$ cat src/rtl/demux_stream_sched.sv
// demux_stream_sched
//   Scheduler for a 1-to-4 stream demux. Each beat accepted on the single
//   valid/ready input is steered to one output channel. The channel comes
//   from a round-robin scan over the enabled channels (mode=0) or from the
//   per-beat destination field (mode=1). A single registered output stage
//   holds the beat until the selected channel accepts it.
//
// Ports
//   clk, rst    clock (rising edge) and synchronous active-high reset
//   mode        0 = round-robin, 1 = direct (in_dest selects the channel)
//   chan_en     per-channel enable mask
//   in_valid / in_ready / in_data / in_dest   input stream
//   out_valid   one-hot valid, bit i = channel i
//   out_ready   per-channel ready; only the bit of the held channel is used
//   out_data    data shared by all channels, qualified by out_valid
//   out_sel     channel index of the held beat
//   drop        one-cycle pulse when a direct-mode beat to a disabled
//               channel is discarded
//
// Optional build macro DEMUX_SCHED_CNT_EN adds per-channel 16-bit saturating
// transfer counters with ports cnt_sel (read select), cnt_clr (clear all) and
// cnt_val (registered count of channel cnt_sel).

module demux_stream_sched #(
    parameter int unsigned DATA_W = 8,
    parameter int unsigned NUM_CH = 4
) (
    input  logic              clk,
    input  logic              rst,
    input  logic              mode,
    input  logic [NUM_CH-1:0] chan_en,
    input  logic              in_valid,
    output logic              in_ready,
    input  logic [DATA_W-1:0] in_data,
    input  logic [1:0]        in_dest,
    output logic [NUM_CH-1:0] out_valid,
    input  logic [NUM_CH-1:0] out_ready,
    output logic [DATA_W-1:0] out_data,
    output logic [1:0]        out_sel,
    output logic              drop
`ifdef DEMUX_SCHED_CNT_EN
    ,
    input  logic [1:0]        cnt_sel,
    input  logic              cnt_clr,
    output logic [15:0]       cnt_val
`endif
);

    typedef enum logic {
        IDLE = 1'b0,
        HOLD = 1'b1
    } state_t;

    state_t            state_q, state_d;
    logic [1:0]        sel_q, sel_d;
    logic [DATA_W-1:0] data_q, data_d;
    logic [1:0]        rr_q, rr_d;
    logic              drop_q, drop_d;

    logic       xfer_out;
    logic       slot_free;
    logic       target_ok;
    logic       accept;
    logic       load;
    logic       discard;
    logic [1:0] grant;
    logic [1:0] scan_idx;
    logic       found;

    // Round-robin scan starting at rr_q; 2-bit index wraps modulo 4.
    always_comb begin
        grant    = rr_q;
        scan_idx = '0;
        found    = 1'b0;
        for (int unsigned k = 0; k < NUM_CH; k++) begin
            scan_idx = rr_q + 2'(k);
            if (!found && chan_en[scan_idx]) begin
                grant = scan_idx;
                found = 1'b1;
            end
        end
    end

    // Output slot can take a new beat when empty or when the held beat
    // leaves this cycle, giving back-to-back transfers with no bubble.
    assign xfer_out  = (state_q == HOLD) && out_ready[sel_q];
    assign slot_free = (state_q == IDLE) || out_ready[sel_q];
    assign target_ok = mode ? 1'b1 : (|chan_en);
    assign in_ready  = slot_free && target_ok;
    assign accept    = in_valid && in_ready;
    assign load      = accept && (!mode || chan_en[in_dest]);
    assign discard   = accept && mode && !chan_en[in_dest];

    always_comb begin
        state_d = state_q;
        sel_d   = sel_q;
        data_d  = data_q;
        rr_d    = rr_q;
        drop_d  = discard;
        if (load) begin
            state_d = HOLD;
            data_d  = in_data;
            if (mode) begin
                sel_d = in_dest;
            end else begin
                sel_d = grant;
                rr_d  = grant + 2'd1;
            end
        end else if (xfer_out) begin
            state_d = IDLE;
        end
    end

    always_ff @(posedge clk) begin
        if (rst) begin
            state_q <= IDLE;
            sel_q   <= '0;
            data_q  <= '0;
            rr_q    <= '0;
            drop_q  <= 1'b0;
        end else begin
            state_q <= state_d;
            sel_q   <= sel_d;
            data_q  <= data_d;
            rr_q    <= rr_d;
            drop_q  <= drop_d;
        end
    end

    assign out_valid = (state_q == HOLD) ? (NUM_CH'(1) << sel_q) : '0;
    assign out_data  = data_q;
    assign out_sel   = sel_q;
    assign drop      = drop_q;

`ifdef DEMUX_SCHED_CNT_EN
    logic [15:0] cnt_q [NUM_CH];
    logic [15:0] cnt_val_q;

    always_ff @(posedge clk) begin
        if (rst || cnt_clr) begin
            for (int unsigned i = 0; i < NUM_CH; i++) begin
                cnt_q[i] <= '0;
            end
        end else if (xfer_out && (cnt_q[sel_q] != '1)) begin
            cnt_q[sel_q] <= cnt_q[sel_q] + 16'd1;
        end
    end

    always_ff @(posedge clk) begin
        if (rst) begin
            cnt_val_q <= '0;
        end else begin
            cnt_val_q <= cnt_q[cnt_sel];
        end
    end

    assign cnt_val = cnt_val_q;
`endif

endmodule
$ cat config.mk
export PLATFORM = ihp-sg13g2
export DESIGN_NAME = demux_stream_sched
export DESIGN_NICKNAME = d
export VERILOG_FILES = /design/src/rtl/demux_stream_sched.sv
export SDC_FILE = /design/constraint.sdc
export NUM_CORES = 1
export LEC_CHECK = 0
export BUFFER_PORTS_ARGS = -buffer_cell sg13g2_buf_2
export CAP_MARGIN = 10
export CORE_MARGIN = 24
export CORE_UTILIZATION = 35
export CTS_CLUSTER_SIZE = 4
export DETAILED_ROUTE_END_ITERATION = 10
export GPL_ROUTABILITY_DRIVEN = 0
export PLACE_DENSITY = 0.59
export SYNTH_ARGS = -nofsm -noshare
export SYNTH_HDL_FRONTEND = slang
export SYNTH_SLANG_ARGS = --single-unit
export TNS_END_PERCENT = 20
$ cat constraint.sdc
create_clock -name clk -period 1.2 [get_ports clk]
set_input_delay 0.12 -clock clk [delete_from_list [all_inputs] [get_ports clk]]
set_output_delay 0.12 -clock clk [all_outputs]
set_load 0.02 [all_outputs]
## Word-level counts from Yosys, hierarchy flattened

Index checks and enable logic that the tools add are counted.

- Register bits after elaboration: 14
- Input bits: 22
- Output and inout bits: 16
- Word-level logic and storage cells: 60

- Add/subtract/negate cells: 4
- $lt $le $gt $ge: 6
- Shifts and indexed selects: 1
- Mux-type cells: 23
- Bitwise logic cells: 2
- Reductions and logical operators: 19

Operators by type and width:

| operator | number |
|---|---|
| $lt A2 B3 Y1 const B | 6 |
| $bmux W1 S2 | 6 |
| $mux W1 | 12 |
| $logic_and A1 B1 Y1 | 9 |
| $mux W2 | 4 |
| $logic_not A1 Y1 | 5 |
| $add A2 B1 Y2 const B | 2 |
| $add A2 B2 Y2 const B | 2 |
| $mux W4 | 1 |
| $reduce_or A4 Y1 | 1 |
| $shl A1 B2 Y4 const A | 1 |
| $logic_or A1 B1 Y1 | 2 |
| $not A1 Y1 | 2 |
| $reduce_and A2 Y1 | 1 |
| $reduce_bool A2 Y1 | 1 |

## Depth between registers and ports, before layout

Gate-level depths: netlist of the first run.

- Depth in word-level cells: 13
- Mapped depth: 6
- Gate-level depth less buffers: 5

## Least setup slack after synthesis of the first run

No wires, ideal clock.

- Kind: reg-to-reg
- Start point: reg sel_q[0] (netlist: out_sel[0])
- End point: reg data_q[0] (netlist: out_data[0])
- Library setup time: 0.123 ns
- Arrival time: 0.949 ns
- Data required time: 1.077 ns
- Path slack: 0.128 ns
- Stages on the path, launching flop included: 7
- Path buffers: 1
- Clock period less this slack: 1.072 ns
- Path through: dfrbpq_1 mux2_2 o21ai_1 or3_2 buf_8 o21ai_1 a21oi_1

- Longest elaborated chain between the ends: 6

RTL lines:

| what | RTL line | text |
|---|---|---|
| from (decl) | 55 | `logic [1:0] sel_q, sel_d;` |
| from (signal assigned) | 123 | `sel_q <= sel_d;` |
| $bmux W1 S2 | 87 | `assign slot_free = (state_q == IDLE) \|\| out_ready[sel_q];` |
| $mux W1 (not written as such) | 87 |  |
| $logic_or A1 B1 Y1 | 87 |  |
| $logic_and A1 B1 Y1 | 89 | `assign in_ready = slot_free && target_ok;` |
| $logic_and A1 B1 Y1 | 90 | `assign accept = in_valid && in_ready;` |
| $logic_and A1 B1 Y1 | 91 | `assign load = accept && (!mode \|\| chan_en[in_dest]);` |
| to (signal assigned) | 124 | `data_q <= data_d;` |
| to (decl) | 56 | `logic [DATA_W-1:0] data_q, data_d;` |

No other way between the ends. The select of a mux whose other input is x is not followed.
A chain may end at the register's enable or synchronous reset.

## Final worst setup path of the first run

- Start point: reg sel_q[0] (netlist: out_sel[0])
- End point: reg rr_q[1]

- Longest elaborated chain between the ends: 7

RTL lines:

| what | RTL line | text |
|---|---|---|
| $bmux W1 S2 | 87 |  |
| $mux W1 (not written as such) | 87 |  |
| $logic_or A1 B1 Y1 | 87 |  |
| $logic_and A1 B1 Y1 | 89 |  |
| $logic_and A1 B1 Y1 | 90 |  |
| $logic_and A1 B1 Y1 | 91 |  |
| $reduce_and A2 Y1 (no source line) | - |  |
| to (signal assigned) | 125 | `rr_q <= rr_d;` |
| to (decl) | 57 | `logic [1:0] rr_q, rr_d;` |

No other way between the ends. The select of a mux whose other input is x is not followed.

==> metrics.md, run 1 <==
| Metric | Value |
|---|---|
| Status | finished clean |
| N_diodes | 0 |
| Global-route wire length before repair | 6.00 mm |
| Num CTS Buffers | 3 |
| HP Start | in_data[2] |
| Metal3 Usage GRT | ~5.7% |
| RSZ-0062 raised after global routing | true |
| Finished Core Util | 47.9% |
| Nets | 189 |
| Flops & latches, synth | 14 |
| CP bufs+invs | 1 |
| ANT nets after route | 0 |
| Max-cap violations | 0 |
| Fillers | 288 |
| Final wirelength | 3.80 mm |
| CP peak stage delay | between 0.2 and 0.25 ns |
| Seq/Total Area, Yosys | 41.7% |
| Reg2Reg Depth | 6 |
| Crit path capture type | register |
| GRT Util Overall | 3.89% |
| Final hold vios | 0 |
| Finish-stage setup viols | 0 |
| DP Wirelength | 3.17 mm |
| Synth area leaders | dfrbpq_1 42%, a21oi_1 7.2%, o21ai_1 7.2% |
| Core Region | ~4400 µm² |
| Port Buffers | 37 |
| Synth top area share | 41.7% |
| Drt via density | 5.38 |
| Top FF cell, synth | dfrbpq_1 |
| Area of the die | 13,600 µm² |
| Worst Max-Slew Pin Slew | 0.283 ns |
| Post-DP Area | 2030 µm² |
| Critical path peak fanout | 4 |
| Reg2reg end | rr_q[1]$_SDFFE_PP0P_ |
| Cell with the most instances after synthesis | dfrbpq_1 |
| Clk root buf | buf_2 |
| Post-synth top area cell | dfrbpq_1 |
| LEAKAGE | 149 nW |
| Hold-fix buffers, CTS | 0 |
| Cells after Synth | between 100 and 150 |
| Fin area | 2100 µm² |
| Syn. warnings | 1 |
| Routed Metal2 length | 2.21 mm |
| Setup CP Type | reg2reg |
| Reg-to-reg startpoint | out_sel[0]$_SDFFE_PP0P_ |
| Share of layout cells above drive strength 1 | between 30% and 40% |
| Synth cell types | 28 |
| Fmax | 882 MHz |
| Routed len/inst | 23.0 µm |
| Pins Over Slew Limit | 0 |
| Setup TNS | 0 ns |
| Crit path from | out_sel[0]$_SDFFE_PP0P_ |
| Worst Hold End | out_data[2]$_SDFFE_PP0P_ |
| Synth Area per Inst | 15.7 µm² |
| Mapped cell area | approximately 1600 µm² |
| Syn-to-layout area delta | 27.5% |
| R2R Setup Slk | 0.07 ns |
| Worst-path clk slew | 0.08 ns |
| Die Wd | 117 µm |
| Multi-input gate area | 833 µm² |
| CP max stage cell | or3_2 |
| Power after layout | roughly 1.0 mW |
| Power Dens Cells | about 500 nW/µm² |
| Initial antenna violation count | 0 |
| CTS sink cnt | 14 |
| Worst path top cell family by delay | simple AND/OR/NAND/NOR gates |
| Vias | approximately 900 |
| Metal4 WL | approximately 21 µm |
| VDD IR max | roughly 2500 µV |
| Worst skew pair latency | 0.17 ns |
| Post-route DRC | 0 |
| FF/Latch Area | 688 µm² |
| Worst min path class | in2reg |
| WP data arrival | 1.18 ns |
| FP Rows | 17 |
| # IOs | 38 |
| Min-Delay Path Depth | 3 |
| Critical Path RT | 1.25 ns |
| DR WL Metal3 | between 1.5 and 2 mm |
| Clk buf depth | 2 |
| Max transition margin | 88.7% |
| CTS tree | built |
| Clock Skew | 0.00182 ns |
| Die height | between 100 and 150 µm |
| Pre-Repair DR Iteration Count | 4 |
| DR iter-0 viols | 61 |
| H-tree levels | 1 |
| Gr ovfl total | 0 |
| Metal2 GRT Util | between 10% and 20% |
| Crit path launch type | register |
| Commonest cells post-synth | 14 x dfrbpq_1, 13 x a21oi_1, 13 x o21ai_1 |
| Period utilization | 94.5% |
| N_taps | 0 |
| Largest net degree at the start of global routing | 9 |
| Max-fanout violation count | 0 |
| Vias in the first global route | 907 |
| Cell breakdown of the critical path | mux2_2, o21ai_1, or3_2, buf_1, or3_2, o21ai_1 |
| Fin crit period | about 1.1 ns |
| Initial Util | ~38% |
| Metal4 Use GR | 0% |
| Global routing's busiest layer | Metal2 |
[state kept, by name, summed over array words and instances, names as in the netlist]
| name | flops |
|---|---|
| rr_q | 2 |
| out_sel | 2 |
| out_data | 8 |
| state_q | 1 |
| drop | 1 |
[placed cells by master, fill, tap and decap left out]
cell / Yosys / final
buf_2: 1 / 41
tiehi: 1 / 14
o21ai_1: 13 / 13
a21oi_1: 13 / 13
dfrbpq_1: 14 / 13
buf_1: 0 / 10
nor2_1: 8 / 8
nand3_1: 8 / 8
nor3_1: 5 / 5
nand2b_1: 4 / 4
nand2_1: 4 / 4
nor2b_1: 4 / 4
or2_1: 3 / 3
inv_1: 3 / 3
mux2_2: 2 / 2
a221oi_1: 2 / 2
or3_2: 2 / 2
mux2_1: 2 / 2
nor3_2: 2 / 2
and2_1: 2 / 2
nor2_2: 1 / 1
nor4_2: 1 / 1
or3_1: 1 / 1
nand3b_1: 1 / 1
nand4_1: 1 / 1
xnor2_1: 1 / 1
and3_1: 1 / 1
nor4_1: 1 / 1
dfrbpq_2: 0 / 1
buf_4: 0 / 1
[worst register-to-register path, stage delays in order (launching register included)]
cell and delay [ns]:
dfrbpq_2 0.21, mux2_2 0.15, o21ai_1 0.10, or3_2 0.22, buf_1 0.09, or3_2 0.16, o21ai_1 0.09
[what timing repair did]
action	CTS	global route
resized for setup	0	2
setup buffers	0	5
endpoints found under the setup margin	0	8
[through the flow]
stage,setup slack [ns],instances,hold slack (ns)
6_report,0.0662,165,0.117
5_1_grt,-0.0169,165,0.0978
4_1_cts,0.0229,160,0.108
3_5_place_dp,0.0488,157,0.302
3_3_place_gp,0.0807,157,0.295
2_1_floorplan,0.128,118,0.179
[final cells by class]
cell class | count | area share, %
clock buffer | 3 | 1.30
sequential | 14 | 32.8
inverter | 3 | 0.779
multi-input combinational | 82 | 39.7
tie | 14 | 4.84
timing repair buffer | 49 | 20.6
[kinds of logic (layout without fill, tap and decap cells)]
logic type      after synthesis  count (layout)  synth area share (%)
compound gates               28              28                  16.1
buf+inv                       8              55                  7.28
xor+xnor                      1               1                 0.882
mux                           4               4                  4.63
other cells                   1              14                 0.441
simple gates                 49              49                  29.0
flops                        14              14                  41.7
[worst max path at each step]
stage,to,cells past startpoint
6_report,rr_q[1]$_SDFFE_PP0P_,6
5_1_grt,rr_q[1]$_SDFFE_PP0P_,6
4_1_cts,out_data[7]$_SDFFE_PP0P_,6
3_5_place_dp,out_data[7]$_SDFFE_PP0P_,7
3_3_place_gp,out_data[4]$_SDFFE_PP0P_,7
2_1_floorplan,out_data[0]$_SDFFE_PP0P_,6
[routing by layer]
layer / up-vias / share of wire [%]
Metal1: 491 / -
Metal2: 389 / 58
Metal3: 8 / 41
Metal4: 0 / 0.55
Metal5: - / 0
[power by group]
part           internal (mW)  switching (mW)
Combinational         0.0966           0.118
Sequential             0.668          0.0141
Clock                 0.0504          0.0875
Note: power is estimated with default switching activity, not from simulation.
==> inputs of run 2 (changes only) <==
--- a/config.mk
+++ b/config.mk
@@ -6,13 +6,13 @@
 export NUM_CORES = 1
 export LEC_CHECK = 0
 export BUFFER_PORTS_ARGS = -buffer_cell sg13g2_buf_2
-export CAP_MARGIN = 10
+export CAP_MARGIN = 20
 export CORE_MARGIN = 24
-export CORE_UTILIZATION = 35
+export CORE_UTILIZATION = 25
 export CTS_CLUSTER_SIZE = 4
 export DETAILED_ROUTE_END_ITERATION = 10
 export GPL_ROUTABILITY_DRIVEN = 0
-export PLACE_DENSITY = 0.59
+export PLACE_DENSITY = 0.45
 export SYNTH_ARGS = -nofsm -noshare
 export SYNTH_HDL_FRONTEND = slang
 export SYNTH_SLANG_ARGS = --single-unit
==> run 2 against run 1 <==
Global-route usage shrank 0.59 points. Clock-buffer cell count is the same. Cell count grew 0.61%. Maximum frequency shrank 1.9%. Register-to-register slack lost 0.02 ns. Via count grew 1.0%. Utilization shrank 13 points. First-iteration DRC count shrank 64%. Setup slack lost 0.022 ns. Design area grew 2.5%.
==> metrics.md, run 2 (synthesized netlist as in run 1, its figures left out) <==
| Metric | Value |
|---|---|
| Min-Delay Path Depth | 2 (was 3) |
| ANT nets after route | 0 (unchanged) |
| Reg2Reg Depth | 6 (unchanged) |
| Initial Util | 26.8% (was 37.6%) |
| Max transition margin | 88.7% (about the same) |
| Die Wd | 129 µm (was 117 µm) |
| Power Dens Cells | 511 nW/µm² (was 493 nW/µm²) |
| Most frequent cells in the layout | 40 x buf_2, 14 x tiehi, 13 x o21ai_1, 13 x a21oi_1, 13 x dfrbpq_1 (was 41 x buf_2, 14 x tiehi, 13 x o21ai_1, 13 x a21oi_1, 13 x dfrbpq_1) |
| Fmax | 865 MHz (was 882 MHz) |
| Commonest non-fill, non-tap cell in the layout | buf_2 (unchanged) |
| Final wirelength | 3.96 mm (was 3.80 mm) |
| RSZ-0062 raised after global routing | true (unchanged) |
| LEAKAGE | 252 nW (was 149 nW) |
| Worst min path class | in2reg (unchanged) |
| N_diodes | 0 (unchanged) |
| Critical Path RT | 1.25 ns (about the same) |
| Largest net degree at the start of global routing | 9 (unchanged) |
| Crit path capture type | register (unchanged) |
| Finished Core Util | 35.1% (was 47.9%) |
| Final setup margin | 0.0438 ns (was 0.0662 ns) |
| Gr ovfl total | 0 (unchanged) |
| Num CTS Buffers | 3 (unchanged) |
| Inst Count DP | 157 (unchanged) |
| Fin area | 2150 µm² (was 2100 µm²) |
| Drt via density | 5.40 (was 5.38) |
| DP Wirelength | 3.34 mm (was 3.17 mm) |
| Hold-fix buffers, CTS | 0 (unchanged) |
| Final hold vios | 0 (unchanged) |
| DR iter-0 viols | 22 (was 61) |
| Worst Max-Slew Pin Slew | 0.282 ns (was 0.283 ns) |
| Vias in the first global route | 962 (was 907) |
| Nets | 190 (was 189) |
| Clk root buf | buf_4 (was buf_2) |
| Vias | 897 (was 888) |
| Worst Hold End | out_sel[0]$_SDFFE_PP0P_ (was out_data[2]$_SDFFE_PP0P_) |
| CTS tree | built (unchanged) |
| # IOs | 38 (unchanged) |
| Largest register FFs | 8 (unchanged) |
| Fin crit period | 1.16 ns (was 1.13 ns) |
| Worst Hold Margin | 0.107 ns (was 0.117 ns) |
| Syn-to-layout area delta | 30.7% (was 27.5%) |
| Clock Skew | 0.000249 ns (was 0.00182 ns) |
| CTS sink cnt | 14 (unchanged) |
| Non-filler cells, final | 166 (was 165) |
| GRT Util Overall | 3.30% (was 3.89%) |
| Worst skew pair latency | 0.17 ns (about the same) |
| Setup CP Type | reg2reg (unchanged) |
| Share of layout cells above drive strength 1 | 32.5% (was 30.9%) |
| Clk buf depth | 2 (unchanged) |
| R2R Setup Slk | 0.04 ns (was 0.07 ns) |
| Worst-path clk slew | 0.05 ns (was 0.08 ns) |
| WP data arrival | 1.20 ns (was 1.18 ns) |
| VDD IR max | 7710 µV (was 2520 µV) |
| Setup TNS | 0 ns (unchanged) |
| Crit path launch type | register (unchanged) |
| Reg2reg end | rr_q[1]$_SDFFE_PP0P_ (unchanged) |
| Power after layout | 1.10 mW (was 1.03 mW) |
| Pre-Repair DR Iteration Count | 4 (unchanged) |
| Initial antenna violation count | 0 (unchanged) |
| Max-fanout violation count | 0 (unchanged) |
| Max-cap violations | 0 (unchanged) |
| N_taps | 0 (unchanged) |
| Post-route DRC | 0 (unchanged) |
| Global-route wire length before repair | 5.98 mm (was 6.00 mm) |
| Die height | 129 µm (was 117 µm) |
| Pre-CTS setup slack | 0.0345 ns (was 0.0488 ns) |
| HP Start | rst (was in_data[2]) |
| Critical path peak fanout | 5 (was 4) |
| Pins Over Slew Limit | 0 (unchanged) |
| Period utilization | 96.4% (was 94.5%) |
| Finish-stage setup viols | 0 (unchanged) |
| H-tree levels | 1 (unchanged) |
| Routed len/inst | 23.9 µm (was 23.0 µm) |
| Port Buffers | 37 (unchanged) |
| Crit path from | out_sel[0]$_SDFFE_PP0P_ (unchanged) |
| Area of the die | 16,700 µm² (was 13,600 µm²) |
| Post-DP Area | 2050 µm² (was 2030 µm²) |
| Status | finished clean (unchanged) |
| Core Region | 6130 µm² (was 4380 µm²) |
| Reg-to-reg startpoint | out_sel[0]$_SDFFE_PP0P_ (unchanged) |
| FP Rows | 20 (was 17) |
==> run 2: cell count changes in the layout (fill, tap and decap cells not counted) <==
cell   previous run  this run
buf_1            10         8
buf_4             1         3
buf_8             0         2
buf_2            41        40
==> run 2: how the worst max path moves through the flow <==
stage	to	slack, ns	depth (start not counted)
detailed placement	out_data[1]$_SDFFE_PP0P_	0.03	6
floorplan	out_data[0]$_SDFFE_PP0P_	0.13	6
CTS	out_data[1]$_SDFFE_PP0P_	0.01	6
global route	rr_q[1]$_SDFFE_PP0P_	-0.03	6
finish	rr_q[1]$_SDFFE_PP0P_	0.04	6
global placement	out_data[1]$_SDFFE_PP0P_	0.07	6
==> run 2: per-layer routing <==
layer	vias to the layer above	routed length, µm	GRT usage (%)
Metal1	498	-	-
Metal2	395	2050	7.67
Metal3	4	1900	5.73
Metal4	0	10	0
Metal5	-	0	0
==> run 2: cell type report <==
type	count	area [µm²]
fill	441	3980
multi-input combinational	82	833
sequential	14	688
timing repair buffer	50	468
tie	14	102
clock buffer	3	43.5
inverter	3	16.3
==> run 2: power by group <==
group | switching, mW | total (mW) | internal [mW]
clock | 0.0922 | 0.185 | 0.0923
sequential | 0.0159 | 0.688 | 0.672
combinational | 0.120 | 0.225 | 0.106
total | 0.228 | 1.10 | 0.870
==> run 2: worst max-delay path: stages (launching register included) <==
cell	delay, ns
dfrbpq_2	0.21
mux2_2	0.15
o21ai_1	0.09
or3_2	0.24
buf_2	0.10
or3_2	0.16
o21ai_1	0.08
==> run 2: repair_timing <==
action,4_1_cts,5_1_grt
setup endpoints to repair,0,11
setup buffers,0,6
resized for setup,0,3
==> inputs of run 3 (changes only) <==
--- a/config.mk
+++ b/config.mk
@@ -5,14 +5,15 @@
 export SDC_FILE = /design/constraint.sdc
 export NUM_CORES = 1
 export LEC_CHECK = 0
-export BUFFER_PORTS_ARGS = -buffer_cell sg13g2_buf_2
+export ABC_AREA = 1
+export BUFFER_PORTS_ARGS = -buffer_cell sg13g2_buf_4
 export CAP_MARGIN = 20
 export CORE_MARGIN = 24
 export CORE_UTILIZATION = 25
 export CTS_CLUSTER_SIZE = 4
 export DETAILED_ROUTE_END_ITERATION = 10
 export GPL_ROUTABILITY_DRIVEN = 0
-export PLACE_DENSITY = 0.45
+export PLACE_DENSITY = 0.44
 export SYNTH_ARGS = -nofsm -noshare
 export SYNTH_HDL_FRONTEND = slang
 export SYNTH_SLANG_ARGS = --single-unit
==> run 3 against run 2 <==
Flip-flop and latch count unchanged. Worst hold slack got worse by 0.030 ns. Critical endpoint is now out_sel[1]$_SDFFE_PP0P_. Clock-buffer cell count unchanged. Highest routed layer unchanged. Non-clock buffer count increased by 7. Clock skew rose by 0.0025 ns. Critical path depth up 6. Register-to-register slack got worse by 0.02 ns. Maximum frequency shrank 2.1%. Global-route usage decreased by 0.17 points.
==> metrics.md, run 3 <==
| Metric | Value |
|---|---|
| Largest net degree at the start of global routing | 9 (unchanged) |
| Synth area leaders | dfrbpq_1 38%, nand2_1 11%, a21oi_1 8.9% (was dfrbpq_1 42%, a21oi_1 7.2%, o21ai_1 7.2%) |
| CP dominant cell by count | nand2_2 |
| Die Wd | 133 µm (was 129 µm) |
| Initial Util | 26.9% (was 26.8%) |
| Status | finished clean (unchanged) |
| Clock Skew | 0.00278 ns (was 0.000249 ns) |
| Seq/Total Area, Yosys | 37.6% (was 41.7%) |
| Largest register FFs | 8 (unchanged) |
| Crit path capture type | register (unchanged) |
| Worst path top cell family by delay | simple AND/OR/NAND/NOR gates (unchanged) |
| RSZ-0062 raised after global routing | true (unchanged) |
| N_taps | 0 (unchanged) |
| Commonest non-fill, non-tap cell in the layout | buf_4 (was buf_2) |
| DR iter-0 viols | 28 (was 22) |
| Finish-stage setup viols | 0 (unchanged) |
| LEAKAGE | 272 nW (was 252 nW) |
| Worst min path class | in2reg (unchanged) |
| Max transition margin | 92.5% (was 88.7%) |
| Top FF cell, synth | dfrbpq_1 (unchanged) |
| VDD IR max | 2730 µV (was 7710 µV) |
| Clk root buf | buf_4 (unchanged) |
| Reg2Reg Depth | 12 (was 6) |
| Worst-path clk slew | 0.05 ns (about the same) |
| Share of layout cells above drive strength 1 | 38.6% (was 32.5%) |
| Post-route DRC | 0 (unchanged) |
| Die height | 133 µm (was 129 µm) |
| Flops & latches, synth | 14 (unchanged) |
| Period utilization | 98.4% (was 96.4%) |
| Gr ovfl total | 0 (unchanged) |
| Cell breakdown of the critical path | buf_8, nand2_2, nand2_2, nand2_2, nand2_2, nor2_2, nand2_2, nand2_2, nand3_1, nand3_1, nand2_1, a21oi_1 (was mux2_2, o21ai_1, or3_2, buf_2, or3_2, o21ai_1) |
| Power Dens Cells | 492 nW/µm² (was 511 nW/µm²) |
| CP peak stage delay | 0.23 ns (was 0.24 ns) |
| Cell with the most instances after synthesis | nand2_1 (was dfrbpq_1) |
| Setup CP Type | reg2reg (unchanged) |
| Port Buffers | 37 (unchanged) |
| Pins Over Slew Limit | 0 (unchanged) |
| Syn. warnings | 1 (unchanged) |
| Worst Max-Slew Pin Slew | 0.187 ns (was 0.282 ns) |
| Most frequent cells in the layout | 40 x buf_4, 22 x nand2_2, 18 x nand2_1 (was 40 x buf_2, 14 x tiehi, 13 x o21ai_1, 13 x a21oi_1, 13 x dfrbpq_1) |
| FP Rows | 21 (was 20) |
| Core Region | 6780 µm² (was 6130 µm²) |
| Critical path depth in cells | 12 (was 6) |
| Mapped cell area | 1830 µm² (was 1650 µm²) |
| CTS sink cnt | 14 (unchanged) |
| Cells after Synth | 142 (was 105) |
| ANT nets after route | 0 (unchanged) |
| Routed len/inst | 20.4 µm (was 23.9 µm) |
| Power after layout | 1.30 mW (was 1.10 mW) |
| CP max stage cell | dfrbpq_2 (was or3_2) |
| # IOs | 38 (unchanged) |
| Clk buf depth | 2 (unchanged) |
| Global-route wire length before repair | 6.31 mm (was 5.98 mm) |
| Drt via density | 5.04 (was 5.40) |
| Synth top area share | 37.6% (was 41.7%) |
| Worst skew pair latency | 0.18 ns (was 0.17 ns) |
| Fillers | 455 (was 441) |
| Fin crit period | 1.18 ns (was 1.16 ns) |
| Crit path launch type | register (unchanged) |
| Max-fanout violation count | 0 (unchanged) |
| Critical Path RT | 1.26 ns (was 1.25 ns) |
| Max-cap violations | 0 (unchanged) |
| Synth cell types | 26 (was 28) |
| GRT Util Overall | 3.13% (was 3.30%) |
| Commonest cells post-synth | 27 x nand2_1, 18 x a21oi_1, 18 x inv_1 (was 14 x dfrbpq_1, 13 x a21oi_1, 13 x o21ai_1) |
| CTS tree | built (unchanged) |
| Final hold vios | 0 (unchanged) |
| H-tree levels | 1 (unchanged) |
| Num CTS Buffers | 3 (unchanged) |
| Initial antenna violation count | 0 (unchanged) |
| DP Wirelength | 3.56 mm (was 3.34 mm) |
| CP bufs+invs | 1 (unchanged) |
| N_diodes | 0 (unchanged) |
| Critical path peak fanout | 5 (unchanged) |
| Min-Delay Path Depth | 2 (unchanged) |
| Fmax | 847 MHz (was 865 MHz) |
| Vias | 1,058 (was 897) |
| Final wirelength | 4.29 mm (was 3.96 mm) |
| Worst Hold Margin | 0.0761 ns (was 0.107 ns) |
| Hold-fix buffers, CTS | 0 (unchanged) |
| Area of the die | 17,800 µm² (was 16,700 µm²) |
| Syn-to-layout area delta | 44.9% (was 30.7%) |
| WP data arrival | 1.24 ns (was 1.20 ns) |
| Synth Area per Inst | 12.9 µm² (was 15.7 µm²) |
| Post-synth top area cell | dfrbpq_1 (unchanged) |
| Nets | 234 (was 190) |
| Vias in the first global route | 1,045 (was 962) |
| Pre-Repair DR Iteration Count | 4 (unchanged) |
[run 3: changes by cell type after synthesis, sizes merged, moves of 4 or more]
cell   delta
nand3     +5
inv      +18
nand2    +36
nor2      -5
a21oi     +6
mux2      -4
[run 3: cells by family after synthesis]
kind of cell	synth area share (%)
simple gates	32.1
compound gates	16.3
buf+inv	12.0
flops	37.6
xor+xnor	1.59
other cells	0.398
[run 3: final timing paths]
path | startpoint | end | slack (ns)
max reg2reg | rr_q[0]$_SDFFE_PP0P_ | out_sel[1]$_SDFFE_PP0P_ | 0.02
min | rst | state_q$_SDFFE_PP0P_ | 0.08
max | rr_q[0]$_SDFFE_PP0P_ | out_sel[1]$_SDFFE_PP0P_ | 0.02
min reg2reg | out_data[1]$_SDFFE_PP0P_ | out_data[1]$_SDFFE_PP0P_ | 0.34
[run 3: report_power, final]
part | switching (mW) | internal, mW | total [mW]
Clock | 0.0994 | 0.0925 | 0.192
Combinational | 0.213 | 0.183 | 0.396
Sequential | 0.0267 | 0.687 | 0.714
[run 3: routing by layer]
metal	global-route usage, %	wire length (µm)	vias up
Metal5	0	0	-
Metal4	0	55	0
Metal3	5.68	1960	10
Metal2	6.97	2280	451
Metal1	-	-	597
[run 3: what timing repair did]
item	4_1_cts	5_1_grt
gates resized for setup	7	18
endpoints found under the setup margin	11	13
setup buffers	1	8
pin swaps	1	13
[run 3: area by class of cell]
class / count / area (µm²) / area share, %
Inverter: 21 / 129 / 4.87
Sequential cell: 14 / 693 / 26.2
Clock buffer: 3 / 43.5 / 1.65
Multi-Input combinational cell: 101 / 958 / 36.2
Tie cell: 14 / 102 / 3.84
Timing Repair Buffer: 57 / 720 / 27.2
[run 3: metrics by stage]
step           setup WS, ns  instance area [µm²]  cells  utilization [%]  setup TNS, ns
2_1_floorplan        0.0115                 1920    155                -              0
3_3_place_gp       -0.00638                 2440    198             36.0        -0.0247
3_5_place_dp        -0.0163                 2440    198             36.0        -0.0740
4_1_cts            -0.00150                 2510    202             37.1       -0.00150
5_1_grt             -0.0707                 2650    210             39.0         -0.538
6_report             0.0191                 2650    210             39.0              0
